## config.mk

```make
export PLATFORM = ihp-sg13g2
export DESIGN_NAME = armleocpu_storegen_flat
export DESIGN_NICKNAME = d
export VERILOG_FILES = /design/src/rtl/armleocpu_storegen_if.sv /design/src/rtl/armleocpu_storegen.sv /design/src/flat_wrapper.sv
export SDC_FILE = /design/constraint.sdc
export NUM_CORES = 1
export LEC_CHECK = 0
export ABC_AREA = 0
export BUFFER_PORTS_ARGS = -buffer_cell sg13g2_buf_1
export CAP_MARGIN = 20
export CORE_ASPECT_RATIO = 1.75
export CORE_MARGIN = 22
export CORE_UTILIZATION = 25
export DETAILED_ROUTE_END_ITERATION = 8
export PLACE_DENSITY_LB_ADDON = 0.1
export SLEW_MARGIN = 20
export SYNTH_ARGS = -nofsm -noshare
export SYNTH_HDL_FRONTEND = slang
export SYNTH_SLANG_ARGS = --single-unit
```

## constraint.sdc

```tcl
create_clock -name clk -period 2.4 [get_ports clk]
set_clock_uncertainty 0.2 [all_clocks]
set_input_delay 0.24 -clock clk [delete_from_list [all_inputs] [get_ports clk]]
set_output_delay 0.24 -clock clk [all_outputs]
set_load 0.05 [all_outputs]
```

## src/rtl/armleocpu_storegen_if.sv

```systemverilog
// Store-path bundle: execute-stage request, memory write port, hazard probe
// and drain status.
interface armleocpu_storegen_if;
  logic        s_valid;
  logic        s_ready;
  logic [31:0] s_addr;
  logic [2:0]  s_type;
  logic [31:0] s_data;
  logic        s_missaligned;
  logic        s_unknowntype;

  logic        m_valid;
  logic        m_ready;
  logic [31:0] m_addr;
  logic [31:0] m_wdata;
  logic [3:0]  m_wstrb;

  logic [31:0] chk_addr;
  logic        chk_hit;
  logic        empty;

  // slave = the store generator; master = execute stage plus memory side
  modport slave (
    input  s_valid, s_addr, s_type, s_data, m_ready, chk_addr,
    output s_ready, s_missaligned, s_unknowntype,
           m_valid, m_addr, m_wdata, m_wstrb, chk_hit, empty
  );

  modport master (
    output s_valid, s_addr, s_type, s_data, m_ready, chk_addr,
    input  s_ready, s_missaligned, s_unknowntype,
           m_valid, m_addr, m_wdata, m_wstrb, chk_hit, empty
  );
endinterface

```

## src/rtl/armleocpu_storegen.sv

```systemverilog
// Store data/strobe generator with a small in-order store buffer draining
// to the data-memory write port, plus a word-address hazard check.
module armleocpu_storegen #(
  parameter int DEPTH = 2
) (
  input logic                  clk,
  input logic                  rst,
  armleocpu_storegen_if.slave  bus
);
  localparam int PW = (DEPTH > 1) ? $clog2(DEPTH) : 1;
  localparam int CW = PW + 1;

  localparam logic [2:0] STORE_BYTE = 3'b000;
  localparam logic [2:0] STORE_HALF = 3'b001;
  localparam logic [2:0] STORE_WORD = 3'b010;

  logic [29:0] addr_mem  [DEPTH];
  logic [31:0] wdata_mem [DEPTH];
  logic [3:0]  wstrb_mem [DEPTH];

  logic [PW-1:0] wr_ptr, rd_ptr;
  logic [CW-1:0] count;

  logic [1:0]  off;
  logic [31:0] gen_wdata;
  logic [3:0]  gen_wstrb;
  logic        gen_mis, gen_unk;
  logic        err, full, enq, deq;

  assign off = bus.s_addr[1:0];

  always_comb begin
    gen_wdata = bus.s_data;
    gen_wstrb = 4'b0000;
    gen_mis   = 1'b0;
    gen_unk   = 1'b0;
    case (bus.s_type)
      STORE_BYTE: begin
        gen_wdata = {4{bus.s_data[7:0]}};
        gen_wstrb = 4'b0001 << off;
      end
      STORE_HALF: begin
        gen_wdata = {2{bus.s_data[15:0]}};
        gen_wstrb = 4'b0011 << off;
        gen_mis   = off[0];
      end
      STORE_WORD: begin
        gen_wstrb = 4'b1111;
        gen_mis   = |off;
      end
      default: gen_unk = 1'b1;
    endcase
  end

  // Handshake: a transfer happens on any edge where valid & ready are both
  // high; valid never waits on ready, and an erroneous request is consumed
  // (ready=1) without being buffered so the trap can be taken upstream.
  assign bus.s_missaligned = bus.s_valid & gen_mis;
  assign bus.s_unknowntype = bus.s_valid & gen_unk;
  assign err  = bus.s_missaligned | bus.s_unknowntype;
  assign full = (count == CW'(DEPTH));
  assign bus.empty   = (count == '0);
  assign bus.s_ready = err | ~full;
  assign bus.m_valid = ~bus.empty;

  assign enq = bus.s_valid & bus.s_ready & ~err;
  assign deq = bus.m_valid & bus.m_ready;

  assign bus.m_addr  = {addr_mem[rd_ptr], 2'b00};
  assign bus.m_wdata = wdata_mem[rd_ptr];
  assign bus.m_wstrb = wstrb_mem[rd_ptr];

  always_ff @(posedge clk) begin
    if (rst) begin
      wr_ptr <= '0;
      rd_ptr <= '0;
      count  <= '0;
    end else begin
      if (enq) wr_ptr <= wr_ptr + PW'(1);
      if (deq) rd_ptr <= rd_ptr + PW'(1);
      case ({enq, deq})
        2'b10:   count <= count + CW'(1);
        2'b01:   count <= count - CW'(1);
        default: count <= count;
      endcase
    end
  end

  // Storage needs no reset: occupancy alone decides which entries are live.
  always_ff @(posedge clk) begin
    if (enq) begin
      addr_mem[wr_ptr]  <= bus.s_addr[31:2];
      wdata_mem[wr_ptr] <= gen_wdata;
      wstrb_mem[wr_ptr] <= gen_wstrb;
    end
  end

  logic [PW-1:0] rel [DEPTH];
  logic          hit;

  always_comb begin
    hit = 1'b0;
    for (int i = 0; i < DEPTH; i++) begin
      rel[i] = PW'(i) - rd_ptr;
      if (({1'b0, rel[i]} < count) && (addr_mem[i] == bus.chk_addr[31:2]))
        hit = 1'b1;
    end
  end

  assign bus.chk_hit = hit;
endmodule

```

## src/flat_wrapper.sv

```systemverilog
// flat-port wrapper written by rule: the top's interface ports become plain ports
module armleocpu_storegen_flat 
#(
  parameter int DEPTH = 2
)
  (clk, rst, bus_s_valid, bus_s_addr, bus_s_type, bus_s_data, bus_m_ready, bus_chk_addr, bus_s_ready, bus_s_missaligned, bus_s_unknowntype, bus_m_valid, bus_m_addr, bus_m_wdata, bus_m_wstrb, bus_chk_hit, bus_empty);
  armleocpu_storegen_if bus_i ();
  input logic clk;
  input logic rst;
  input wire logic [$bits(bus_i.s_valid)-1:0] bus_s_valid;
  input wire logic [$bits(bus_i.s_addr)-1:0] bus_s_addr;
  input wire logic [$bits(bus_i.s_type)-1:0] bus_s_type;
  input wire logic [$bits(bus_i.s_data)-1:0] bus_s_data;
  input wire logic [$bits(bus_i.m_ready)-1:0] bus_m_ready;
  input wire logic [$bits(bus_i.chk_addr)-1:0] bus_chk_addr;
  output wire logic [$bits(bus_i.s_ready)-1:0] bus_s_ready;
  output wire logic [$bits(bus_i.s_missaligned)-1:0] bus_s_missaligned;
  output wire logic [$bits(bus_i.s_unknowntype)-1:0] bus_s_unknowntype;
  output wire logic [$bits(bus_i.m_valid)-1:0] bus_m_valid;
  output wire logic [$bits(bus_i.m_addr)-1:0] bus_m_addr;
  output wire logic [$bits(bus_i.m_wdata)-1:0] bus_m_wdata;
  output wire logic [$bits(bus_i.m_wstrb)-1:0] bus_m_wstrb;
  output wire logic [$bits(bus_i.chk_hit)-1:0] bus_chk_hit;
  output wire logic [$bits(bus_i.empty)-1:0] bus_empty;
  assign bus_i.s_valid = bus_s_valid;
  assign bus_i.s_addr = bus_s_addr;
  assign bus_i.s_type = bus_s_type;
  assign bus_i.s_data = bus_s_data;
  assign bus_i.m_ready = bus_m_ready;
  assign bus_i.chk_addr = bus_chk_addr;
  assign bus_s_ready = bus_i.s_ready;
  assign bus_s_missaligned = bus_i.s_missaligned;
  assign bus_s_unknowntype = bus_i.s_unknowntype;
  assign bus_m_valid = bus_i.m_valid;
  assign bus_m_addr = bus_i.m_addr;
  assign bus_m_wdata = bus_i.m_wdata;
  assign bus_m_wstrb = bus_i.m_wstrb;
  assign bus_chk_hit = bus_i.chk_hit;
  assign bus_empty = bus_i.empty;
  armleocpu_storegen #(.DEPTH(DEPTH)) u_core (.clk(clk), .rst(rst), .bus(bus_i));
endmodule
```

==> results.json, run 1 <==
{
  "synth-seq-cells": 137,
  "pin_count": 177,
  "multi_input_area_mm2": 0.00573,
  "clock_sink_count": 137,
  "rsz0062_at_grt": "false",
  "cp-end-kind": "output port",
  "period_needed_ns": 2.15,
  "antenna_found_initial": 0,
  "dieArea_mm2": 0.0749,
  "ctsRootBufferMaster": "buf_16",
  "peakVddDrop_mv": 3.31,
  "dp_hpwl_um": 26600,
  "finalSetupViolations": 0,
  "status": "complete, but fails checks",
  "syn2layout_area_growth_pct": 37.6,
  "routed-via-count": 5010,
  "grt_overflow": 0,
  "wl_um": 32500,
  "drt_pre_antenna_iters": 4,
  "drt-initial-drc-count": 177,
  "syn_inst": 557,
  "cts_tree": "built",
  "drv_fanout": 1,
  "failed_checks": "max-fanout violations",
  "track_usage_pct": 5.97,
  "cts.path.max_buffers": 3,
  "wl_per_cell_um": 33.5,
  "fillerInstances": 3290,
  "die_x_um": 217,
  "ctsHtreeMaxLevel": 5,
  "numPortBuffers": 172,
  "grt_pass1_wl_um": 47200,
  "synth_top_cell_by_area": "dfrbpq_1",
  "yosys_warnings": 1,
  "worst_slack_ns": 0.254,
  "ant_nets": 0,
  "layout-drive-gt1-share_pct": 6.50,
  "worstSetupPathType": "register to output port",
  "num_antenna_cells": 0,
  "slew_headroom_pct": 87.9,
  "worst_hold_slack_ns": 0.0435,
  "seq_area_mm2": 0.00671,
  "routed_via_density": 5.17,
  "path_clk_slew_ns": 0.02,
  "grt_pass1_vias": 5729,
  "yosysUniqueCellTypes": 29,
  "maxCapViolCount": 0,
  "min_path_type": "input port to register",
  "drv_slew": 0,
  "gp_congestion": 0.552,
  "tapCellCount": 0,
  "mostFrequentLayoutCell": "mux2_1",
  "cts_buffers": 49,
  "die_h_um": 346,
  "layout_common_cells": "mux2_1 (215), buf_1 (209), dfrbpq_1 (137), tiehi (137), buf_16 (49)",
  "avgSynthCellArea_um2": 23.4,
  "clock_latency_ns": 0.29,
  "power_density_mw_per_mm2": 535,
  "post-place-ws_ns": 0.331,
  "yosysSeqAreaShare_pct": 51.5,
  "rows": 79,
  "tns_ns": 0,
  "period_share_pct": 89.4,
  "startpoint_type": "register",
  "core_mm2": 0.0515,
  "start_util_pct": 25.3,
  "drc_errors": 0,
  "synthTopCellsByArea": "dfrbpq_1 (52%), mux2_1 (30%), xnor2_1 (4.1%)",
  "nets": 1065,
  "grt_max_degree": 17,
  "cts_setup_buffers": 0,
  "netlist.area_leader.share_pct": 51.5,
  "hold_viol": 0,
  "tightestPinTransition_ns": 0.304,
  "required_ns": 1.96,
  "arrival_ns": 1.71,
  "worst-path-max-fanout": 3,
  "fmax_ghz": 0.466,
  "syn_area_mm2": 0.0130,
  "p_leak_nw": 2220
}
## metal layers
metal   share of wire, %  global-route usage, %  routed length, um  vias to the layer above
Metal1                 -                      -                  -                     2774
Metal2                55                   15.2              17800                     2223
Metal3                45                   9.34              14500                       13
Metal4              0.34                      0                112                        0
Metal5                 0                      0                  0                        -
## synth_stat cells (all sizes together)
master  count
buf        36
nor2b      14
nand2b      1
nand4       8
xnor2      37
xor2       25
nor4       11
nand3       5
o21ai       9
and2        3
nor2       19
mux2      215
dfrbpq    137
nand2       4
nor3        2
tielo       1
tiehi       1
a21oi      21
a221oi      1
inv         5
or3         1
and3        1
## metrics by stage
step                      instance area (um2)  cells  util, %  total power, mW
after detailed placement                15100    878     29.4             5.63
after global placement                  15100    878     29.4             5.64
after CTS                               17900    969     34.8             9.71
after global routing                    17900    969     34.8             9.97
final                                   17900    969     34.8             9.59
after floorplan                         14000    694        -             5.15
## critical path, stage by stage (launching register included)
cell	delay, ns
dfrbpq_1	0.21
xnor2_1	0.25
nand4_1	0.19
nor4_1	0.27
nand4_1	0.17
o21ai_1	0.08
buf_1	0.24
## worst paths after layout
check / slack (ns) / start / to / cells past startpoint
setup / recovery: 0.25 / u_core.addr_mem[0][9] / bus_chk_hit / 6
hold / removal: 0.04 / bus_s_data[5] / u_core.wdata_mem[1][5] / 2
setup reg to reg: 0.76 / u_core.count[1] / u_core.addr_mem[1][19] / 5
hold reg to reg: 0.11 / u_core.wdata_mem[0][15] / u_core.wdata_mem[0][15] / 1
## what timing repair did
item	4_1_cts	5_1_grt
hold buffers	33	0
endpoints found under the hold margin	67	0
resized for setup	0	0
## final cells by class
cell class                 count  area share, %
clock buffer                  49           12.4
sequential                   137           37.5
multi-input combinational    377           32.0
timing repair buffer         253           12.1
tie                          139           5.63
inverter                       5          0.152
clock inverter                 9          0.273
## flip-flops by register name, indices dropped and copies added, names as in the netlist, named ones only
register and cells:
u_core.count 2, u_core.wdata_mem 64, u_core.wstrb_mem 8, u_core.wr_ptr 1, u_core.rd_ptr 1, u_core.addr_mem 60
## cell families after synthesis
family                 after synthesis  share of synthesized area [%]
multiplexers                       215                           30.0
XOR/XNOR                            62                           6.91
AND/OR/NAND/NOR                     69                           4.92
buffers and inverters               41                           4.37
other                                2                          0.111
AO/OA/AOI/OAI                       31                           2.20
flip-flops                         137                           51.5
## where the power goes
part	switching (mW)	total (mW)	internal, mW
logic	0.963	1.63	0.665
clock network	1.02	3.98	2.96
registers	0.228	3.98	3.75
(Power assumes the default switching activity.)
==> run 2: changes to the inputs <==
CAP_MARGIN = default   (was 20)
CELL_PAD_IN_SITES_DETAIL_PLACEMENT = 0   (was default)
CELL_PAD_IN_SITES_GLOBAL_PLACEMENT = 1   (was default)
==> run 2 against run 1 <==
Effect of this change:
- the flow still finishes with violations (max-fanout violations)
- combinational power about the same
- core utilization up 0.12 points
- sequential cell count unchanged
- sequential power about the same
- routed wire length up 1.3%
- count of clock-buffer cells in the layout unchanged
- cell count up 0.31%
- global-route usage about the same
- sequential share of layout area down 0.13 points
- worst setup slack better by 0.067 ns
- clock power about the same
- non-clock buffer count up 3
- critical endpoint unchanged
==> results.json, run 2 (synthesized netlist as in run 1, its figures left out) <==
{
  "die_h_um": 346,
  "rsz0062_at_grt": "false",
  "num_antenna_cells": 0,
  "p_leak_nw": 2220,
  "drt-initial-drc-count": 162,
  "tns_ns": 0,
  "clock_sink_count": 137,
  "ctsRootBufferMaster": "buf_16",
  "fmax_ghz": 0.481,
  "routed-via-count": 5160,
  "finalPower_mw": 9.60,
  "r2r_end": "u_core.wstrb_mem[1][2]",
  "maxCapViolCount": 0,
  "grt_max_degree": 17,
  "path_clk_slew_ns": 0.02,
  "arrival_ns": 1.64,
  "cts_buffers": 49,
  "ctsHtreeMaxLevel": 5,
  "dp_hpwl_um": 27200,
  "reg2reg_depth": 6,
  "syn2layout_area_growth_pct": 38.0,
  "required_ns": 1.96,
  "gp_congestion": 0.562,
  "start_util_pct": 25.3,
  "core_mm2": 0.0515,
  "worst_hold_slack_ns": 0.0350,
  "failed_checks": "max-fanout violations",
  "period_needed_ns": 2.08,
  "endpoint": "bus_chk_hit",
  "cts_setup_buffers": 0,
  "dieArea_mm2": 0.0749,
  "die_x_um": 217,
  "post-place-ws_ns": 0.384,
  "largest_reg_flops": 64,
  "cp-end-kind": "output port",
  "grt_pass1_wl_um": 47600,
  "track_usage_pct": 5.99,
  "final_core_util_pct": 34.9,
  "crit_start": "u_core.addr_mem[0][9]",
  "cts.path.max_buffers": 3,
  "grt_pass1_vias": 5916,
  "peakVddDrop_mv": 3.96,
  "hold_start": "bus_s_data[0]",
  "nets": 1068,
  "tapCellCount": 0,
  "layout_common_cells": "mux2_1 (215), buf_1 (211), dfrbpq_1 (137), tiehi (137), buf_16 (49)",
  "drv_slew": 0,
  "grt_overflow": 0,
  "drc_errors": 0,
  "top_register": "u_core.wdata_mem",
  "rows": 79,
  "r2r_start": "u_core.count[1]",
  "wl_um": 32900,
  "ant_nets": 0,
  "status": "complete, but fails checks",
  "finalSetupViolations": 0,
  "tightestPinTransition_ns": 0.405,
  "antenna_found_initial": 0,
  "startpoint_type": "register",
  "clock_latency_ns": 0.29,
  "worstSetupPathType": "register to output port",
  "mostFrequentLayoutCell": "mux2_1",
  "worst_slack_ns": 0.321,
  "drv_fanout": 1,
  "drt_pre_antenna_iters": 4,
  "hold_viol": 0,
  "min_path_type": "input port to register",
  "r2r_slack_ns": 0.75,
  "numPortBuffers": 172,
  "worst-path-max-fanout": 3,
  "largestRegisters": "u_core.wdata_mem (64), u_core.addr_mem (60), u_core.wstrb_mem (8)",
  "cts_tree": "built",
  "routed_via_density": 5.31,
  "wl_per_cell_um": 33.9,
  "pin_count": 177,
  "layout-drive-gt1-share_pct": 6.07,
  "period_share_pct": 86.6,
  "slew_headroom_pct": 83.8,
  "power_density_mw_per_mm2": 534
}
[run 2: cell types whose count changed in the layout (fill, tap and decap cells not counted), sizes merged]
cell         before  now
buf             269  267
dlygate4sd3      33   38
[run 2: per-layer routing]
layer | track usage, % | wire length (um)
Metal5 | 0 | 2
Metal4 | 0.140 | 371
Metal3 | 9.24 | 14200
Metal2 | 15.2 | 18300
[run 2: where the power goes]
part           switching, mW  internal, mW
clock network           1.01          2.96
logic                  0.971         0.669
registers              0.226          3.75
[run 2: timing repair]
| item | in CTS | in global routing |
|---|---|---|
| hold buffers | 38 | 0 |
| endpoints found under the hold margin | 74 | 0 |
| resized for setup | 0 | 0 |
[run 2: final cells by class]
cell class / instances / area, um2
sequential: 137 / 6710
clock buffer: 49 / 2220
inverter: 5 / 27.2
multi-input combinational: 377 / 5730
tie: 139 / 1010
clock inverter: 9 / 49.0
timing repair buffer: 256 / 2230
fill: 3277 / 33500
[run 2: through the flow]
stage	area, um2	instances
after global routing	18000	972
after CTS	18000	972
after floorplan	14000	694
after global placement	15100	876
after detailed placement	15100	876
final	18000	972
[run 2: worst min-delay path by stage]
stage | slack, ns | cells after the start | to
global placement | 0.11 | 1 | u_core.wstrb_mem[0][2]
floorplan | 0.1 | 1 | register
global route | 0.02 | 2 | u_core.wdata_mem[1][0]
detailed placement | 0.11 | 1 | u_core.wdata_mem[0][19]
CTS | 0.007 | 2 | u_core.wdata_mem[0][0]
finish | 0.03 | 2 | u_core.wdata_mem[0][0]
[run 2: worst max-delay path, stage by stage, from the launching register on]
cell,delay (ns)
dfrbpq_1,0.20
xnor2_1,0.22
nand4_1,0.27
nor4_1,0.19
nand4_1,0.15
o21ai_1,0.08
buf_1,0.24
==> run 3: changes to the inputs <==
CORE_UTILIZATION = 49   (was 25)
==> run 3 against run 2 <==
Effect of this change:
- the flow still finishes with violations (max-fanout violations)
- worst setup slack lost 0.080 ns
- cell area shrank 2.6%
- worst hold slack lost 0.022 ns
- routed wire length shrank 11%
- clock power shrank 29%
- global-route usage grew 3.2 points
- count of clock-buffer cells in the layout is the same
==> results.json, run 3 (synthesized netlist as in run 1, its figures left out) <==
{
  "status": "complete, but fails checks",
  "failed_checks": "max-fanout violations",
  "rsz0062_at_grt": "false",
  "grt_pass1_wl_um": 44200,
  "start_util_pct": 50.1,
  "routed_via_density": 5.40,
  "arrival_ns": 1.72,
  "fmax_ghz": 0.463,
  "dr_wl_metal3_um": 12800,
  "worst-path-max-fanout": 3,
  "peakVddDrop_mv": 8.69,
  "finalSetupViolations": 0,
  "die_x_um": 167,
  "hold_viol": 0,
  "layout_common_cells": "mux2_1 (215), buf_1 (210), dfrbpq_1 (137), tiehi (137), dlygate4sd3_1 (55)",
  "drt-initial-drc-count": 217,
  "pin_count": 177,
  "nets": 1084,
  "drv_fanout": 1,
  "power_density_mw_per_mm2": 482,
  "layout-drive-gt1-share_pct": 5.97,
  "path_cells": "xnor2_1 -> nand3_1 -> nor4_1 -> nand3_1 -> o21ai_1 -> buf_1",
  "dieArea_mm2": 0.0434,
  "antenna_found_initial": 0,
  "routed-via-count": 5334,
  "post-place-ws_ns": 0.414,
  "wl_metal2_um": 15600,
  "grt_pass1_vias": 5864,
  "slew_headroom_pct": 86.7,
  "max_stage_delay_ns": 0.28,
  "wl_per_cell_um": 29.6,
  "cts_tree": "built",
  "path_clk_slew_ns": 0.03,
  "grt_overflow": 0,
  "tns_ns": 0,
  "core_mm2": 0.0260,
  "period_needed_ns": 2.16,
  "tightestPinTransition_ns": 0.334,
  "syn2layout_area_growth_pct": 34.5,
  "ant_nets": 0,
  "route.metal4.wl_um": 815,
  "drv_slew": 0,
  "die_h_um": 260,
  "maxCapViolCount": 0,
  "top_register": "u_core.wdata_mem",
  "grt_max_degree": 17,
  "crit_top_cell": "nand3_1",
  "ctsRootBufferMaster": "buf_8",
  "drc_errors": 0,
  "numPortBuffers": 172,
  "drt_pre_antenna_iters": 4,
  "cts_setup_buffers": 0,
  "p_leak_nw": 670,
  "num_antenna_cells": 0,
  "final_core_util_pct": 67.4,
  "critPathSlowestCell": "xnor2_1",
  "cts.path.max_buffers": 3,
  "cts_buffers": 49,
  "worst_hold_slack_ns": 0.0125,
  "largestRegisters": "u_core.wdata_mem (64), u_core.addr_mem (60), u_core.wstrb_mem (8)",
  "clock_latency_ns": 0.36,
  "cp-end-kind": "output port",
  "dp_hpwl_um": 23500,
  "critical-path-top-delay-family": "simple AND/OR/NAND/NOR gates",
  "required_ns": 1.96,
  "startpoint_type": "register",
  "gp_congestion": 0.592,
  "period_share_pct": 89.9,
  "worst_slack_ns": 0.241,
  "track_usage_pct": 9.22,
  "clock_sink_count": 137,
  "min_path_type": "input port to register",
  "largest_reg_flops": 64,
  "rows": 56,
  "wl_um": 29300,
  "worst-path-buf-inv": 1,
  "post_cts_resize_count": 0,
  "fillerInstances": 1176,
  "tapCellCount": 0,
  "worstSetupPathType": "register to output port",
  "finalPower_mw": 8.45,
  "mostFrequentLayoutCell": "mux2_1",
  "ctsHtreeMaxLevel": 5
}
-- run 3: worst paths after layout --
path	startpoint	endpoint	slack [ns]	cells past startpoint
worst max-delay path	u_core.addr_mem[1][10]	bus_chk_hit	0.24	6
worst min register to register	u_core.wdata_mem[1][16]	u_core.wdata_mem[1][16]	0.11	1
worst max register to register	u_core.count[1]	u_core.wdata_mem[1][29]	0.72	6
worst min-delay path	bus_s_data[24]	u_core.wdata_mem[0][24]	0.01	4
-- run 3: stage by stage --
step / area, um2 / instances
floorplan: 14000 / 694
global placement: 15100 / 875
detailed placement: 15100 / 875
CTS: 17500 / 988
global route: 17500 / 988
finish: 17500 / 988
-- run 3: timing repair --
item / 4_1_cts / 5_1_grt
hold buffers: 55 / 0
endpoints found under the setup margin: 0 / 0
endpoints found under the hold margin: 107 / 0
-- run 3: worst register-to-register path, stage delays in order, from the launching register on --
cell and delay [ns]:
dfrbpq_1 0.24, nor2b_1 0.30, nor2_2 0.11, nand2_2 0.13, buf_4 0.16, buf_1 0.21, mux2_1 0.21
-- run 3: layout make-up --
class	instances	area [um2]	share of cell area, %
Timing Repair Buffer	272	2490	14.2
Inverter	5	27.2	0.155
Clock buffer	49	1500	8.59
Sequential cell	137	6710	38.3
Tie cell	139	1010	5.76
Multi-Input combinational cell	377	5730	32.7
Clock inverter	9	49.0	0.280
-- run 3: routing by layer --
metal   vias to the layer above  global-route usage, %  part of all wire [%]
Metal1                     2803                      -                     -
Metal2                     2439                   23.6                    53
Metal3                       90                   14.1                    44
Metal4                        2                  0.328                   2.8
Metal5                        -                      0                0.0068
-- run 3: report_power, final --
group	internal (mW)	switching, mW
Combinational	0.682	0.955
Clock	1.98	0.848
Sequential	3.75	0.231
